===== config.mk =====
export PLATFORM = asap7
export DESIGN_NAME = grf_mp_flat
export DESIGN_NICKNAME = d
export VERILOG_FILES = /design/src/rtl/grf_mp_if.sv /design/src/rtl/grf_mp.sv /design/src/flat_wrapper.sv
export SDC_FILE = /design/constraint.sdc
export NUM_CORES = 2
export LEC_CHECK = 0
export BUFFER_PORTS_ARGS = -buffer_cell BUFx4_ASAP7_75t_R
export CAP_MARGIN = 30
export CORE_UTILIZATION = 68
export CORNER = BC
export DETAILED_ROUTE_END_ITERATION = 8
export GPL_TIMING_DRIVEN = 0
export PLACE_DENSITY = 0.89
export SETUP_SLACK_MARGIN = 5.0
export SLEW_MARGIN = 20
export SYNTH_ARGS = -nofsm -noshare
export SYNTH_HDL_FRONTEND = slang
export SYNTH_SLANG_ARGS = --single-unit

===== constraint.sdc =====
# times in ps, capacitances in fF
create_clock -name clk -period 545 [get_ports clk]
set_input_delay 27.25 -clock clk [delete_from_list [all_inputs] [get_ports clk]]
set_output_delay 27.25 -clock clk [all_outputs]
set_load 3 [all_outputs]

===== src/rtl/grf_mp_if.sv =====
// Register-file port bundle: read/bypass, writeback, issue and status signals.
// Decode/writeback side drives through master; the register file sits on slave.
interface grf_mp_if #(
    parameter int DW = 32,
    parameter int AW = 5,
    parameter int NR = 2,
    parameter int NW = 1
);
    logic [NR*AW-1:0] rd_addr;
    logic [NR*DW-1:0] rd_data;
    logic [NR-1:0]    rd_pending;
    logic [NW-1:0]    we;
    logic [NW*AW-1:0] wa;
    logic [NW*DW-1:0] wd;
    logic             iss_valid;
    logic [AW-1:0]    iss_addr;
    logic [AW:0]      pend_cnt;
    logic [31:0]      wr_count;

    modport master (
        output rd_addr, we, wa, wd, iss_valid, iss_addr,
        input  rd_data, rd_pending, pend_cnt, wr_count
    );

    modport slave (
        input  rd_addr, we, wa, wd, iss_valid, iss_addr,
        output rd_data, rd_pending, pend_cnt, wr_count
    );
endinterface


===== src/rtl/grf_mp.sv =====
// Multi-port register file with write-to-read bypass and per-register pending scoreboard.
// Reads are combinational (zero latency); writes/issues commit on the edge; never stalls.
module grf_mp #(
    parameter int DW       = 32,
    parameter int AW       = 5,
    parameter int NR       = 2,
    parameter int NW       = 1,
    parameter int ZERO_REG = 1
) (
    input  logic     clk,
    input  logic     reset,
    grf_mp_if.slave  bus
);
    localparam int DEPTH = 1 << AW;
    localparam logic [AW:0] CNT_ONE = 1;

    logic [DW-1:0]    mem_q [DEPTH];
    logic [DEPTH-1:0] pend_q, pend_d;
    logic [AW:0]      pend_cnt_q, pend_cnt_d;
    logic [31:0]      wr_count_q, wr_count_d;
    logic [NW-1:0]    wr_eff;
    logic             iss_eff;
    logic [AW:0]      cnt_inc, cnt_dec;
    logic             dup_addr;

    always_comb begin
        wr_eff = '0;
        for (int j = 0; j < NW; j++) begin
            wr_eff[j] = bus.we[j] && ((ZERO_REG == 0) || (bus.wa[j*AW +: AW] != '0));
        end
        iss_eff = bus.iss_valid && ((ZERO_REG == 0) || (bus.iss_addr != '0));
    end

    // Later write ports override earlier ones, so the highest-index match feeds the bypass.
    always_comb begin
        bus.rd_data    = '0;
        bus.rd_pending = '0;
        for (int k = 0; k < NR; k++) begin
            bus.rd_data[k*DW +: DW] = mem_q[bus.rd_addr[k*AW +: AW]];
            bus.rd_pending[k]       = pend_q[bus.rd_addr[k*AW +: AW]];
            for (int j = 0; j < NW; j++) begin
                if (wr_eff[j] && (bus.wa[j*AW +: AW] == bus.rd_addr[k*AW +: AW])) begin
                    bus.rd_data[k*DW +: DW] = bus.wd[j*DW +: DW];
                    bus.rd_pending[k]       = 1'b0;
                end
            end
            if ((ZERO_REG != 0) && (bus.rd_addr[k*AW +: AW] == '0)) begin
                bus.rd_data[k*DW +: DW] = '0;
            end
        end
    end

    // Issue is applied after the clears so a same-cycle new producer keeps the bit set.
    always_comb begin
        pend_d     = pend_q;
        cnt_inc    = '0;
        cnt_dec    = '0;
        dup_addr   = 1'b0;
        wr_count_d = wr_count_q;
        for (int j = 0; j < NW; j++) begin
            if (wr_eff[j]) begin
                pend_d[bus.wa[j*AW +: AW]] = 1'b0;
                wr_count_d = wr_count_d + 32'd1;
            end
        end
        if (iss_eff) begin
            pend_d[bus.iss_addr] = 1'b1;
            if (!pend_q[bus.iss_addr]) begin
                cnt_inc = CNT_ONE;
            end
        end
        for (int j = 0; j < NW; j++) begin
            dup_addr = 1'b0;
            for (int i = 0; i < j; i++) begin
                if (wr_eff[i] && (bus.wa[i*AW +: AW] == bus.wa[j*AW +: AW])) begin
                    dup_addr = 1'b1;
                end
            end
            if (wr_eff[j] && pend_q[bus.wa[j*AW +: AW]] && !dup_addr &&
                !(iss_eff && (bus.iss_addr == bus.wa[j*AW +: AW]))) begin
                cnt_dec = cnt_dec + CNT_ONE;
            end
        end
        pend_cnt_d = pend_cnt_q + cnt_inc - cnt_dec;
    end

    always_ff @(posedge clk) begin
        if (reset) begin
            for (int i = 0; i < DEPTH; i++) begin
                mem_q[i] <= '0;
            end
            pend_q     <= '0;
            pend_cnt_q <= '0;
            wr_count_q <= '0;
        end else begin
            for (int j = 0; j < NW; j++) begin
                if (wr_eff[j]) begin
                    mem_q[bus.wa[j*AW +: AW]] <= bus.wd[j*DW +: DW];
                end
            end
            pend_q     <= pend_d;
            pend_cnt_q <= pend_cnt_d;
            wr_count_q <= wr_count_d;
        end
    end

    assign bus.pend_cnt = pend_cnt_q;
    assign bus.wr_count = wr_count_q;
endmodule


===== src/flat_wrapper.sv =====
// flat-port wrapper written by rule: the top's interface ports become plain ports
module grf_mp_flat 
#(
    parameter int DW       = 32,
    parameter int AW       = 5,
    parameter int NR       = 2,
    parameter int NW       = 1,
    parameter int ZERO_REG = 1
)
  (clk, reset, bus_rd_addr, bus_we, bus_wa, bus_wd, bus_iss_valid, bus_iss_addr, bus_rd_data, bus_rd_pending, bus_pend_cnt, bus_wr_count);
  grf_mp_if #(.DW(DW), .AW(AW), .NR(NR), .NW(NW)) bus_i ();
  input  logic clk;
  input  logic reset;
  input wire logic [$bits(bus_i.rd_addr)-1:0] bus_rd_addr;
  input wire logic [$bits(bus_i.we)-1:0] bus_we;
  input wire logic [$bits(bus_i.wa)-1:0] bus_wa;
  input wire logic [$bits(bus_i.wd)-1:0] bus_wd;
  input wire logic [$bits(bus_i.iss_valid)-1:0] bus_iss_valid;
  input wire logic [$bits(bus_i.iss_addr)-1:0] bus_iss_addr;
  output wire logic [$bits(bus_i.rd_data)-1:0] bus_rd_data;
  output wire logic [$bits(bus_i.rd_pending)-1:0] bus_rd_pending;
  output wire logic [$bits(bus_i.pend_cnt)-1:0] bus_pend_cnt;
  output wire logic [$bits(bus_i.wr_count)-1:0] bus_wr_count;
  assign bus_i.rd_addr = bus_rd_addr;
  assign bus_i.we = bus_we;
  assign bus_i.wa = bus_wa;
  assign bus_i.wd = bus_wd;
  assign bus_i.iss_valid = bus_iss_valid;
  assign bus_i.iss_addr = bus_iss_addr;
  assign bus_rd_data = bus_i.rd_data;
  assign bus_rd_pending = bus_i.rd_pending;
  assign bus_pend_cnt = bus_i.pend_cnt;
  assign bus_wr_count = bus_i.wr_count;
  grf_mp #(.DW(DW), .AW(AW), .NR(NR), .NW(NW), .ZERO_REG(ZERO_REG)) u_core (.clk(clk), .reset(reset), .bus(bus_i));
endmodule

===== asap7_excerpts/config.mk =====
# Excerpt of asap7/config.mk
# The design's config.mk overrides what is set with ?=.
export DONT_USE_CELLS          = *x1p*_ASAP7* *xp*_ASAP7*
export DONT_USE_CELLS          += SDF* ICG*
export MIN_ROUTING_LAYER       ?= M2
export MIN_CLK_ROUTING_LAYER   ?= M4
export MAX_ROUTING_LAYER       ?= M7

===== asap7_excerpts/tech.lef =====
# Excerpt of asap7/lef/asap7_tech_1x_201209.lef
LAYER M1
  TYPE ROUTING ;
  DIRECTION VERTICAL ;
  PITCH 0.036 ;
  WIDTH 0.018 ;
END M1
LAYER M2
  TYPE ROUTING ;
  DIRECTION HORIZONTAL ;
  WIDTH 0.018 ;
  PITCH 0.045 0.036 ;
END M2
LAYER M3
  TYPE ROUTING ;
  DIRECTION VERTICAL ;
  PITCH 0.036 ;
  WIDTH 0.018 ;
END M3
LAYER M4
  TYPE ROUTING ;
  DIRECTION HORIZONTAL ;
  PITCH 0.048 ;
  WIDTH 0.024 ;
END M4
LAYER M5
  TYPE ROUTING ;
  DIRECTION VERTICAL ;
  PITCH 0.048 ;
  WIDTH 0.024 ;
END M5
LAYER M6
  TYPE ROUTING ;
  DIRECTION HORIZONTAL ;
  PITCH 0.064 ;
  WIDTH 0.032 ;
END M6
LAYER M7
  TYPE ROUTING ;
  DIRECTION VERTICAL ;
  PITCH 0.064 ;
  WIDTH 0.032 ;
  TYPE ROUTING ;
  DIRECTION VERTICAL ;
END M7
# Excerpt of asap7/lef/asap7sc7p5t_28_R_1x_220121a.lef
SITE asap7sc7p5t
  CLASS CORE ;
  SIZE 0.054 BY 0.270 ;
END asap7sc7p5t

===== asap7_excerpts/setRC.tcl =====
# Excerpt of asap7/setRC.tcl
# kohm/um and fF/um, for estimates until the routed wires are extracted.
set_layer_rc -layer M2 -resistance 4.62311E-02 -capacitance 1.84542E-01
set_layer_rc -layer M3 -resistance 3.63251E-02 -capacitance 1.53955E-01
set_layer_rc -layer M4 -resistance 2.03083E-02 -capacitance 1.89434E-01
set_layer_rc -layer M5 -resistance 1.93005E-02 -capacitance 1.71593E-01
set_layer_rc -layer M6 -resistance 1.18619E-02 -capacitance 1.76146E-01
set_layer_rc -layer M7 -resistance 1.25311E-02 -capacitance 1.47030E-01
set_wire_rc -signal -resistance 3.23151E-02 -capacitance 1.73323E-01
set_wire_rc -clock -resistance 5.13971E-02 -capacitance 1.44549E-01

===== asap7_excerpts/cells.lib =====
/* An excerpt, not the whole library; the values are those that the flow read. It holds, for a
   selection of cell families, the type with the most total area after synthesis. Some cells of the
   worst setup path after synthesis are included. Delay tables are given for some arcs of that path,
   cut to the rows and columns near its slews and loads. Of an arc's conditions, only those that set
   its delay on the path are kept. Units and nominal conditions, the same in each file, are given
   once. Other cells, attributes and tables are omitted. */
/* asap7/lib/NLDM/asap7sc7p5t_AO_RVT_FF_nldm_211120.lib.gz */
library (asap7sc7p5t_AO_RVT_FF_nldm_211120) {
  delay_model : table_lookup;
  capacitive_load_unit (1,ff);
  leakage_power_unit : "1pW";
  time_unit : "1ps";
  voltage_unit : "1V";
  nom_temperature : 0;
  nom_voltage : 0.77;
  operating_conditions (PVT_0P77V_0C) {
    process : 1;
    temperature : 0;
    voltage : 0.77;
  }
  cell (AO32x1_ASAP7_75t_R) {
    area : 0.11664;
    leakage_power () {
      value : 81.0493;
    }
    pin (Y) {
      direction : output;
      function : "(A1 * A2 * A3) + (B1 * B2)";
      max_capacitance : 46.08;
    }
    pin (A1) {
      direction : input;
      capacitance : 0.555933;
      rise_capacitance : 0.551033;
      fall_capacitance : 0.555933;
    }
    pin (A2) {
      direction : input;
      capacitance : 0.469737;
      rise_capacitance : 0.469737;
      fall_capacitance : 0.466388;
    }
    pin (A3) {
      direction : input;
      capacitance : 0.517448;
      rise_capacitance : 0.517448;
      fall_capacitance : 0.513832;
    }
    pin (B1) {
      direction : input;
      capacitance : 0.485909;
      rise_capacitance : 0.485159;
      fall_capacitance : 0.485909;
    }
    pin (B2) {
      direction : input;
      capacitance : 0.443089;
      rise_capacitance : 0.443089;
      fall_capacitance : 0.437955;
    }
  }
}
/* asap7/lib/NLDM/asap7sc7p5t_INVBUF_RVT_FF_nldm_220122.lib.gz */
library (asap7sc7p5t_INVBUF_RVT_FF_nldm_211120) {
  lu_table_template (delay_template_7x7_x1) {
    variable_1 : input_net_transition;
    variable_2 : total_output_net_capacitance;
  }
  cell (BUFx3_ASAP7_75t_R) {
    area : 0.08748;
    pin (Y) {
      direction : output;
      function : "A";
      max_capacitance : 92.16;
      timing () {
        related_pin : "A";
        timing_sense : positive_unate;
        timing_type : combinational;
        cell_fall (delay_template_7x7_x1) {
          index_1 ("5, 10, 20, 40");
          index_2 ("1.44, 2.88, 5.76, 11.52, 23.04");
          values ( \
            "12.1753, 13.7857, 16.5021, 21.2998, 30.376", \
            "13.7892, 15.4008, 18.1104, 22.91, 31.9999", \
            "16.8735, 18.4813, 21.196, 26.0084, 35.091", \
            "21.4569, 23.1935, 26.0286, 30.9357, 40.0614" \
          );
        }
      }
    }
    pin (A) {
      direction : input;
      capacitance : 0.693513;
      rise_capacitance : 0.693366;
      fall_capacitance : 0.693513;
    }
  }
  cell (INVx1_ASAP7_75t_R) {
    area : 0.04374;
    pin (Y) {
      direction : output;
      function : "!A";
      max_capacitance : 46.08;
      timing () {
        related_pin : "A";
        timing_sense : negative_unate;
        timing_type : combinational;
        cell_fall (delay_template_7x7_x1) {
          index_1 ("5, 10, 20");
          index_2 ("0.72, 1.44");
          values ( \
            "4.69356, 6.37879", \
            "5.91043, 7.93671", \
            "7.4414, 10.1602" \
          );
        }
      }
    }
    pin (A) {
      direction : input;
      capacitance : 0.683716;
      rise_capacitance : 0.683678;
      fall_capacitance : 0.683716;
    }
  }
}
/* asap7/lib/NLDM/asap7sc7p5t_OA_RVT_FF_nldm_211120.lib.gz */
library (asap7sc7p5t_OA_RVT_FF_nldm_211120) {
  lu_table_template (delay_template_7x7_x1) {
    variable_1 : input_net_transition;
    variable_2 : total_output_net_capacitance;
  }
  cell (OA211x2_ASAP7_75t_R) {
    area : 0.11664;
    leakage_power () {
      value : 109.87;
    }
    pin (Y) {
      direction : output;
      function : "(A1 * B * C) + (A2 * B * C)";
      max_capacitance : 92.16;
    }
    pin (A1) {
      direction : input;
      capacitance : 0.541166;
      rise_capacitance : 0.536639;
      fall_capacitance : 0.541166;
    }
    pin (A2) {
      direction : input;
      capacitance : 0.570419;
      rise_capacitance : 0.570067;
      fall_capacitance : 0.570419;
    }
    pin (B) {
      direction : input;
      capacitance : 0.437017;
      rise_capacitance : 0.437017;
      fall_capacitance : 0.430291;
    }
    pin (C) {
      direction : input;
      capacitance : 0.447261;
      rise_capacitance : 0.447261;
      fall_capacitance : 0.439142;
    }
  }
  cell (OA21x2_ASAP7_75t_R) {
    area : 0.10206;
    pin (Y) {
      direction : output;
      function : "(A1 * B) + (A2 * B)";
      max_capacitance : 92.16;
      timing () {
        related_pin : "A1";
        timing_sense : positive_unate;
        timing_type : combinational;
        cell_fall (delay_template_7x7_x1) {
          index_1 ("5, 10");
          index_2 ("1.44, 2.88");
          values ( \
            "16.9888, 19.4744", \
            "18.0556, 20.5361" \
          );
        }
      }
    }
    pin (A1) {
      direction : input;
      capacitance : 0.618357;
      rise_capacitance : 0.61012;
      fall_capacitance : 0.618357;
    }
    pin (A2) {
      direction : input;
      capacitance : 0.64849;
      rise_capacitance : 0.64849;
      fall_capacitance : 0.648421;
    }
    pin (B) {
      direction : input;
      capacitance : 0.636321;
      rise_capacitance : 0.636321;
      fall_capacitance : 0.629252;
    }
  }
}
/* asap7/lib/NLDM/asap7sc7p5t_SIMPLE_RVT_FF_nldm_211120.lib.gz */
library (asap7sc7p5t_SIMPLE_RVT_FF_nldm_250407) {
  lu_table_template (delay_template_7x7) {
    variable_1 : input_net_transition;
    variable_2 : total_output_net_capacitance;
  }
  cell (AND4x1_ASAP7_75t_R) {
    area : 0.10206;
    pin (Y) {
      direction : output;
      function : "(A * B * C * D)";
      max_capacitance : 46.08;
      timing () {
        related_pin : "D";
        timing_sense : positive_unate;
        timing_type : combinational;
        cell_rise (delay_template_7x7) {
          index_1 ("40, 80");
          index_2 ("0.72, 1.44");
          values ( \
            "24.6138, 27.5692", \
            "26.7493, 29.7651" \
          );
        }
      }
    }
    pin (A) {
      direction : input;
      capacitance : 0.65759;
      rise_capacitance : 0.656388;
      fall_capacitance : 0.65759;
    }
    pin (B) {
      direction : input;
      capacitance : 0.613859;
      rise_capacitance : 0.613859;
      fall_capacitance : 0.603316;
    }
    pin (C) {
      direction : input;
      capacitance : 0.612111;
      rise_capacitance : 0.612111;
      fall_capacitance : 0.600632;
    }
    pin (D) {
      direction : input;
      capacitance : 0.630056;
      rise_capacitance : 0.630056;
      fall_capacitance : 0.617848;
    }
  }
  cell (FAx1_ASAP7_75t_R) {
    area : 0.20412;
    pin (CON) {
      direction : output;
      function : "(!A * !B) + (!A * !CI) + (!B * !CI)";
      max_capacitance : 46.08;
      timing () {
        related_pin : "B";
        timing_sense : negative_unate;
        timing_type : combinational;
        when : "(!A * CI)";
        cell_rise (delay_template_7x7) {
          index_1 ("10, 20");
          index_2 ("1.44, 2.88");
          values ( \
            "20.2073, 27.7432", \
            "23.1567, 30.7468" \
          );
        }
      }
    }
    pin (SN) {
      direction : output;
      function : "(A * B * !CI) + (A * !B * CI) + (!A * B * CI) + (!A * !B * !CI)";
      max_capacitance : 46.08;
    }
    pin (A) {
      direction : input;
      capacitance : 2.04328;
      rise_capacitance : 2.04328;
      fall_capacitance : 2.0414;
    }
    pin (B) {
      direction : input;
      capacitance : 2.24198;
      rise_capacitance : 2.23871;
      fall_capacitance : 2.24198;
    }
    pin (CI) {
      direction : input;
      capacitance : 1.65129;
      rise_capacitance : 1.64904;
      fall_capacitance : 1.65129;
    }
  }
  cell (NAND2x1_ASAP7_75t_R) {
    area : 0.08748;
    cell_leakage_power : 73.0228;
    leakage_power () {
      value : 73.0228;
    }
    pin (Y) {
      direction : output;
      function : "(!A) + (!B)";
      max_capacitance : 46.08;
    }
    pin (A) {
      direction : input;
      capacitance : 1.07898;
      rise_capacitance : 1.07898;
      fall_capacitance : 1.04531;
    }
    pin (B) {
      direction : input;
      capacitance : 1.08055;
      rise_capacitance : 1.07894;
      fall_capacitance : 1.08055;
    }
  }
  cell (NOR2x1_ASAP7_75t_R) {
    area : 0.08748;
    pin (Y) {
      direction : output;
      function : "(!A * !B)";
      max_capacitance : 46.08;
      timing () {
        related_pin : "B";
        timing_sense : negative_unate;
        timing_type : combinational;
        cell_fall (delay_template_7x7) {
          index_1 ("5, 10, 20, 40");
          index_2 ("1.44, 2.88");
          values ( \
            "7.58798, 11.061", \
            "9.07232, 12.5792", \
            "11.4265, 15.6103", \
            "14.5169, 20.0074" \
          );
        }
      }
    }
    pin (A) {
      direction : input;
      capacitance : 1.08944;
      rise_capacitance : 1.05275;
      fall_capacitance : 1.08944;
    }
    pin (B) {
      direction : input;
      capacitance : 1.10419;
      rise_capacitance : 1.10419;
      fall_capacitance : 1.10223;
    }
  }
  cell (OR4x1_ASAP7_75t_R) {
    area : 0.10206;
    pin (Y) {
      direction : output;
      function : "(A) + (B) + (C) + (D)";
      max_capacitance : 46.08;
      timing () {
        related_pin : "D";
        timing_sense : positive_unate;
        timing_type : combinational;
        cell_fall (delay_template_7x7) {
          index_1 ("5, 10, 20");
          index_2 ("0.72, 1.44, 2.88, 5.76");
          values ( \
            "25.4774, 28.3551, 33.0621, 40.9857", \
            "26.2724, 29.148, 33.85, 41.7729", \
            "27.7786, 30.6621, 35.3639, 43.2724" \
          );
        }
      }
    }
    pin (A) {
      direction : input;
      capacitance : 0.65693;
      rise_capacitance : 0.65693;
      fall_capacitance : 0.65538;
    }
    pin (B) {
      direction : input;
      capacitance : 0.613645;
      rise_capacitance : 0.602144;
      fall_capacitance : 0.613645;
    }
    pin (C) {
      direction : input;
      capacitance : 0.612334;
      rise_capacitance : 0.599666;
      fall_capacitance : 0.612334;
    }
    pin (D) {
      direction : input;
      capacitance : 0.630443;
      rise_capacitance : 0.61667;
      fall_capacitance : 0.630443;
    }
  }
}
/* asap7/lib/NLDM/asap7sc7p5t_SEQ_RVT_FF_nldm_220123.lib */
library (asap7sc7p5t_SEQ_RVT_FF_nldm_220123) {
  cell (DFFHQNx1_ASAP7_75t_R) {
    area : 0.2916;
    leakage_power () {
      value : 150.698;
    }
    pin (QN) {
      direction : output;
      function : "IQN";
      max_capacitance : 46.08;
    }
    pin (CLK) {
      direction : input;
      capacitance : 0.52201;
      rise_capacitance : 0.517449;
      fall_capacitance : 0.52201;
    }
    pin (D) {
      direction : input;
      capacitance : 0.62135;
      rise_capacitance : 0.62135;
      fall_capacitance : 0.619256;
    }
    ff (IQN,IQNN) {
      clocked_on : "CLK";
      next_state : "!D";
    }
  }
}

---- The excerpt's cells in the synthesized netlist ----
cells by type
  cell type                      number  area of all instances (um^2)
  DFFHQNx1                       1061    309.388
  OA211x2                        972     113.374
  AO32x1                         864     100.777
  NAND2x1                        979     85.643
  INVx1                          1081    47.283
  OA21x2                         155     15.819
  NOR2x1                         79      6.911
  OR4x1                          19      1.939
  BUFx3                          13      1.137
  AND4x1                         4       0.408
  FAx1                           1       0.204
  types not in the excerpt (26)  2343    204.966
  all cells                      7571    887.849

---- Slew, load and delay along the worst setup path after synthesis ----
Ideal clock, no wire load.
launch
  path type ............................... input -> register
  arrival at the input port ............... 27.2 ps
arc by arc
  cell type  arc       transitions   slew at the input (ps)  output load (fF)  cell delay (ps)  arrival at the output (ps)
  BUFx3      A to Y    fall to fall  0.0                     10.42             18.8             46.0
  BUFx3      A to Y    fall to fall  20.2                    5.70              21.2             67.2
  OA211x2    A2 to Y   fall to fall  12.9                    0.62              22.9             90.1
  OA21x2     A1 to Y   fall to fall  9.2                     0.63              16.5             106.6
  OR4x1      D to Y    fall to fall  6.1                     1.73              29.5             136.0
  OA21x2     A2 to Y   fall to fall  15.1                    3.16              22.7             158.7
  XNOR2x2    B to Y    fall to rise  12.4                    2.12              23.4             182.1
  NOR2x1     B to Y    rise to fall  11.3                    2.24              11.4             193.5
  FAx1       B to CON  fall to rise  16.2                    2.26              26.3             219.8
  AND4x1     D to Y    rise to rise  44.6                    0.68              24.7             244.6
  INVx1      A to Y    rise to fall  10.8                    0.55              5.6              250.1
  AND2x2     A to Y    fall to fall  6.0                     0.92              14.3             264.4
  XNOR2x2    B to Y    fall to rise  6.0                     0.58              19.2             283.6
  AND2x2     B to Y    rise to rise  6.7                     0.62              13.6             297.3
at the end point
  data arrival time ....................... 297.3 ps
  data required time ...................... 530.0 ps
  setup slack ............................. 232.7 ps

==> results.sh <==
export IMPL_r2r_cells=14
export IMPL_fin_skew_ps=8.50
export IMPL_path_cells="BUFx2, BUFx3, BUFx2, BUFx2, NAND2x1, OA211x2, OR3x1, AND3x1, OR3x1, AND3x1, AO21x1, BUFx4"
export IMPL_num_io_pins=160
export IMPL_overflow=0
export IMPL_r2r_start="u_core.pend_q[7]"
export IMPL_rows=133
export IMPL_clk_latency_ps=89
export IMPL_synth_area_sq_um=888
export IMPL_fmax_ghz=2.69
export IMPL_worstSetupEndpointType="output pin"
export IMPL_post_route_period_util=0.682
export IMPL_worst_slack_ps=173
export IMPL_mappedNetlistNets=7628
export IMPL_synthCells=7571
export IMPL_avgSynthCellArea_sq_um=0.117
export IMPL_io_buffer_count=147
export IMPL_clk_path_buf_depth=3
export IMPL_finalSetupViolations=0
export IMPL_drc_errors=0
export IMPL_syn_to_final_growth_pct=7.03
export IMPL_numCtsBuffers=54
export IMPL_ys_seq_area_frac=0.348
export IMPL_outcome="completed"
export IMPL_h_tree_depth=2
export IMPL_cp_endpoint="bus_rd_data[19]"
export IMPL_cp_top_family="buffers and inverters"
export IMPL_dieArea_sq_um=1450
export IMPL_layout_min_cycle_time_ps=372
export IMPL_postCtsSetupRepairBufs=0
export IMPL_cts_root_buffer="BUFx8"
export IMPL_antenna_left=0
export IMPL_die_height_um=38.1
export IMPL_grt_pass1_wl_mm=50.8
export IMPL_hold_class="input port to flip-flop"
export IMPL_crit_start="bus_rd_addr[0]"
export IMPL_relSlewSlack=0.729
export IMPL_cp_start_kind="input port"
export IMPL_drtIter0Drc=4642
export IMPL_diodes=0
export IMPL_cpMaxStageDelayCell="BUFx2"
export IMPL_rr_endpoint="u_core.bus.pend_cnt[4]"
export IMPL_cts_hold_buf=164
export IMPL_path_max_fanout=10
export IMPL_vias_per_cell=10.9
export IMPL_floorplan_initialDensity=0.685
export IMPL_crit_cells=12
export IMPL_rsz0062_at_grt="no"
export IMPL_grt_pass1_vias=73100
export IMPL_yosysWarnings=1
export IMPL_cap_violations=0
export IMPL_routed_via_count=90300
export IMPL_wl_per_cell_um=4.67
export IMPL_worst_pin_slew_ps=86.6
export IMPL_final_util=0.734
export IMPL_cp_slowest_stage_delay_ps=41
export IMPL_reg2reg_slack_ps=219
export IMPL_nets=7995
export IMPL_setup_worst_path_class="input port to output pin"
export IMPL_final_max_slew_violation_count=0
export IMPL_finalSetupTns_ps=0
export IMPL_pre_cts_slack_ps=198
export IMPL_ctsResizeCount=0
export IMPL_synthArstFlopShare=0
export IMPL_dr_pass1_iters=7
export IMPL_worst_ep_required_time_ps=518
export IMPL_ys_ff_latch=1061
export IMPL_cts_tree="done"
export IMPL_cts_sink_count=1061
export IMPL_drive_gt1_frac=0.316
export IMPL_path_common_cell="BUFx2"
export IMPL_clk_pin_slew_worst_paths_ps=16
export IMPL_p_leak_nw=645
export IMPL_final_cell_mix="INVx1, DFFHQNx1, BUFx2"
export IMPL_p_per_area_nw_per_um2=7150
export IMPL_synth_ff_type="DFFHQNx1"
export IMPL_synth_cell_types=37
export IMPL_coreArea_sq_um=1300
export IMPL_arrival_ps=345
export IMPL_die_x_um=38.1
export IMPL_crit_buf_inv=5
export IMPL_drt_total_wl_mm=38.8
export IMPL_layout_commonest_cell="INVx1"
export IMPL_place_congestion=0.819
export IMPL_peakVddDrop_uv=4310
export IMPL_dp_hpwl_mm=28.6
export IMPL_grt_max_degree=27
export IMPL_final_hold_viol_count=0
export IMPL_track_usage=0.304
-- registers in the layout (all words and copies together) (netlist names) --
register,count
u_core.pend_q,31
u_core.bus.pend_cnt,6
u_core.mem_q,992
u_core.bus.wr_count,32
-- routing by layer --
| layer | GRT usage | wire [um] | up-vias |
|---|---|---|---|
| M1 | - | - | 27800 |
| M2 | 0.550 | 7800 | 43400 |
| M3 | 0.530 | 15200 | 14400 |
| M4 | 0.234 | 10100 | 3864 |
| M5 | 0.209 | 4950 | 720 |
| M6 | 0.00482 | 709 | 38 |
| M7 | 0.00230 | 61 | - |
-- through the flow --
| step | cell area [sq um] | hold WS, ps | cells | total power [mW] |
|---|---|---|---|---|
| 3_5_place_dp | 913 | 43.4 | 8051 | 4.38 |
| 3_3_place_gp | 913 | 42.8 | 8051 | 4.37 |
| 4_1_cts | 950 | 0.414 | 8314 | 6.65 |
| 6_report | 950 | 3.26 | 8314 | 6.79 |
| 5_1_grt | 950 | 2.53 | 8314 | 6.78 |
| 2_1_floorplan | 888 | 32.5 | 7571 | 4.01 |
-- cell usage after synthesis (2+ instances only) --
cell type / number / area [sq um]
AND2x2: 31 / 2.71
AND3x1: 348 / 30.4
AND4x1: 4 / 0.408
AND5x1: 3 / 0.350
AO21x1: 157 / 13.7
AO221x1: 56 / 8.16
AO32x1: 864 / 101
AOI21x1: 28 / 3.27
BUFx2: 888 / 64.7
BUFx3: 13 / 1.14
BUFx6f: 4 / 0.583
DFFHQNx1: 1061 / 309
INVx1: 1081 / 47.3
NAND2x1: 979 / 85.6
NOR2x1: 79 / 6.91
NOR2x2: 2 / 0.292
NOR3x1: 2 / 0.321
OA211x2: 972 / 113
OA21x2: 155 / 15.8
OAI21x1: 135 / 15.7
OAI22x1: 11 / 1.60
OR2x2: 6 / 0.525
OR3x1: 619 / 54.2
OR4x1: 19 / 1.94
OR5x1: 9 / 1.05
XNOR2x2: 24 / 3.85
XOR2x2: 11 / 1.76
-- cell type report --
| class | count | area, sq um |
|---|---|---|
| multi-input cells | 4523 | 465 |
| fillers | 6614 | 345 |
| flip-flops and latches | 1061 | 309 |
| plain buffers | 906 | 66.6 |
| inverters | 1081 | 47.3 |
| repair buffers | 311 | 27.0 |
| clock buffers | 85 | 23.9 |
| well taps | 333 | 9.71 |
| clock inverters | 14 | 1.82 |
-- worst register-to-register path, delay by kind of cell, from the launching register on --
kind / cells / stage delay [ps]
buf+inv: 2 / 29
fa+ha+maj: 1 / 29
simple gates: 6 / 108
xor+xnor: 2 / 45
flops: 1 / 36
compound gates: 3 / 69
-- worst min-delay path by stage --
stage,end,startpoint,slack [ps],cells after the start
after CTS,u_core.mem_q[31][3],bus_wd[3],0.4,5
final,u_core.mem_q[30][22],bus_wd[22],3,5
after global placement,u_core.pend_q[4],u_core.pend_q[4],43,2
after detailed placement,u_core.pend_q[4],u_core.pend_q[4],43,2
after floorplan,u_core.mem_q[30][10],bus_wd[10],32,1
after global routing,u_core.mem_q[6][31],bus_wd[31],3,5
-- kinds of logic (layout without fill, tap and decap cells) --
family | Yosys count | count (layout) | share of synthesized area
adders and majority gates | 1 | 1 | 0.000230
DFF | 1061 | 1061 | 0.348
xor gates and xnor gates | 36 | 36 | 0.00652
and+or+nand+nor | 2106 | 2106 | 0.209
AOI/OAI and AO/OA | 2380 | 2380 | 0.307
buffers and inverters | 1987 | 2397 | 0.128
-- power breakdown --
part | total (mW) | internal (mW) | switching [mW]
registers | 3.00 | 2.97 | 0.0266
clock network | 2.41 | 1.27 | 1.14
logic | 1.39 | 0.540 | 0.847
total | 6.79 | 4.78 | 2.01
(Power assumes the default switching activity.)
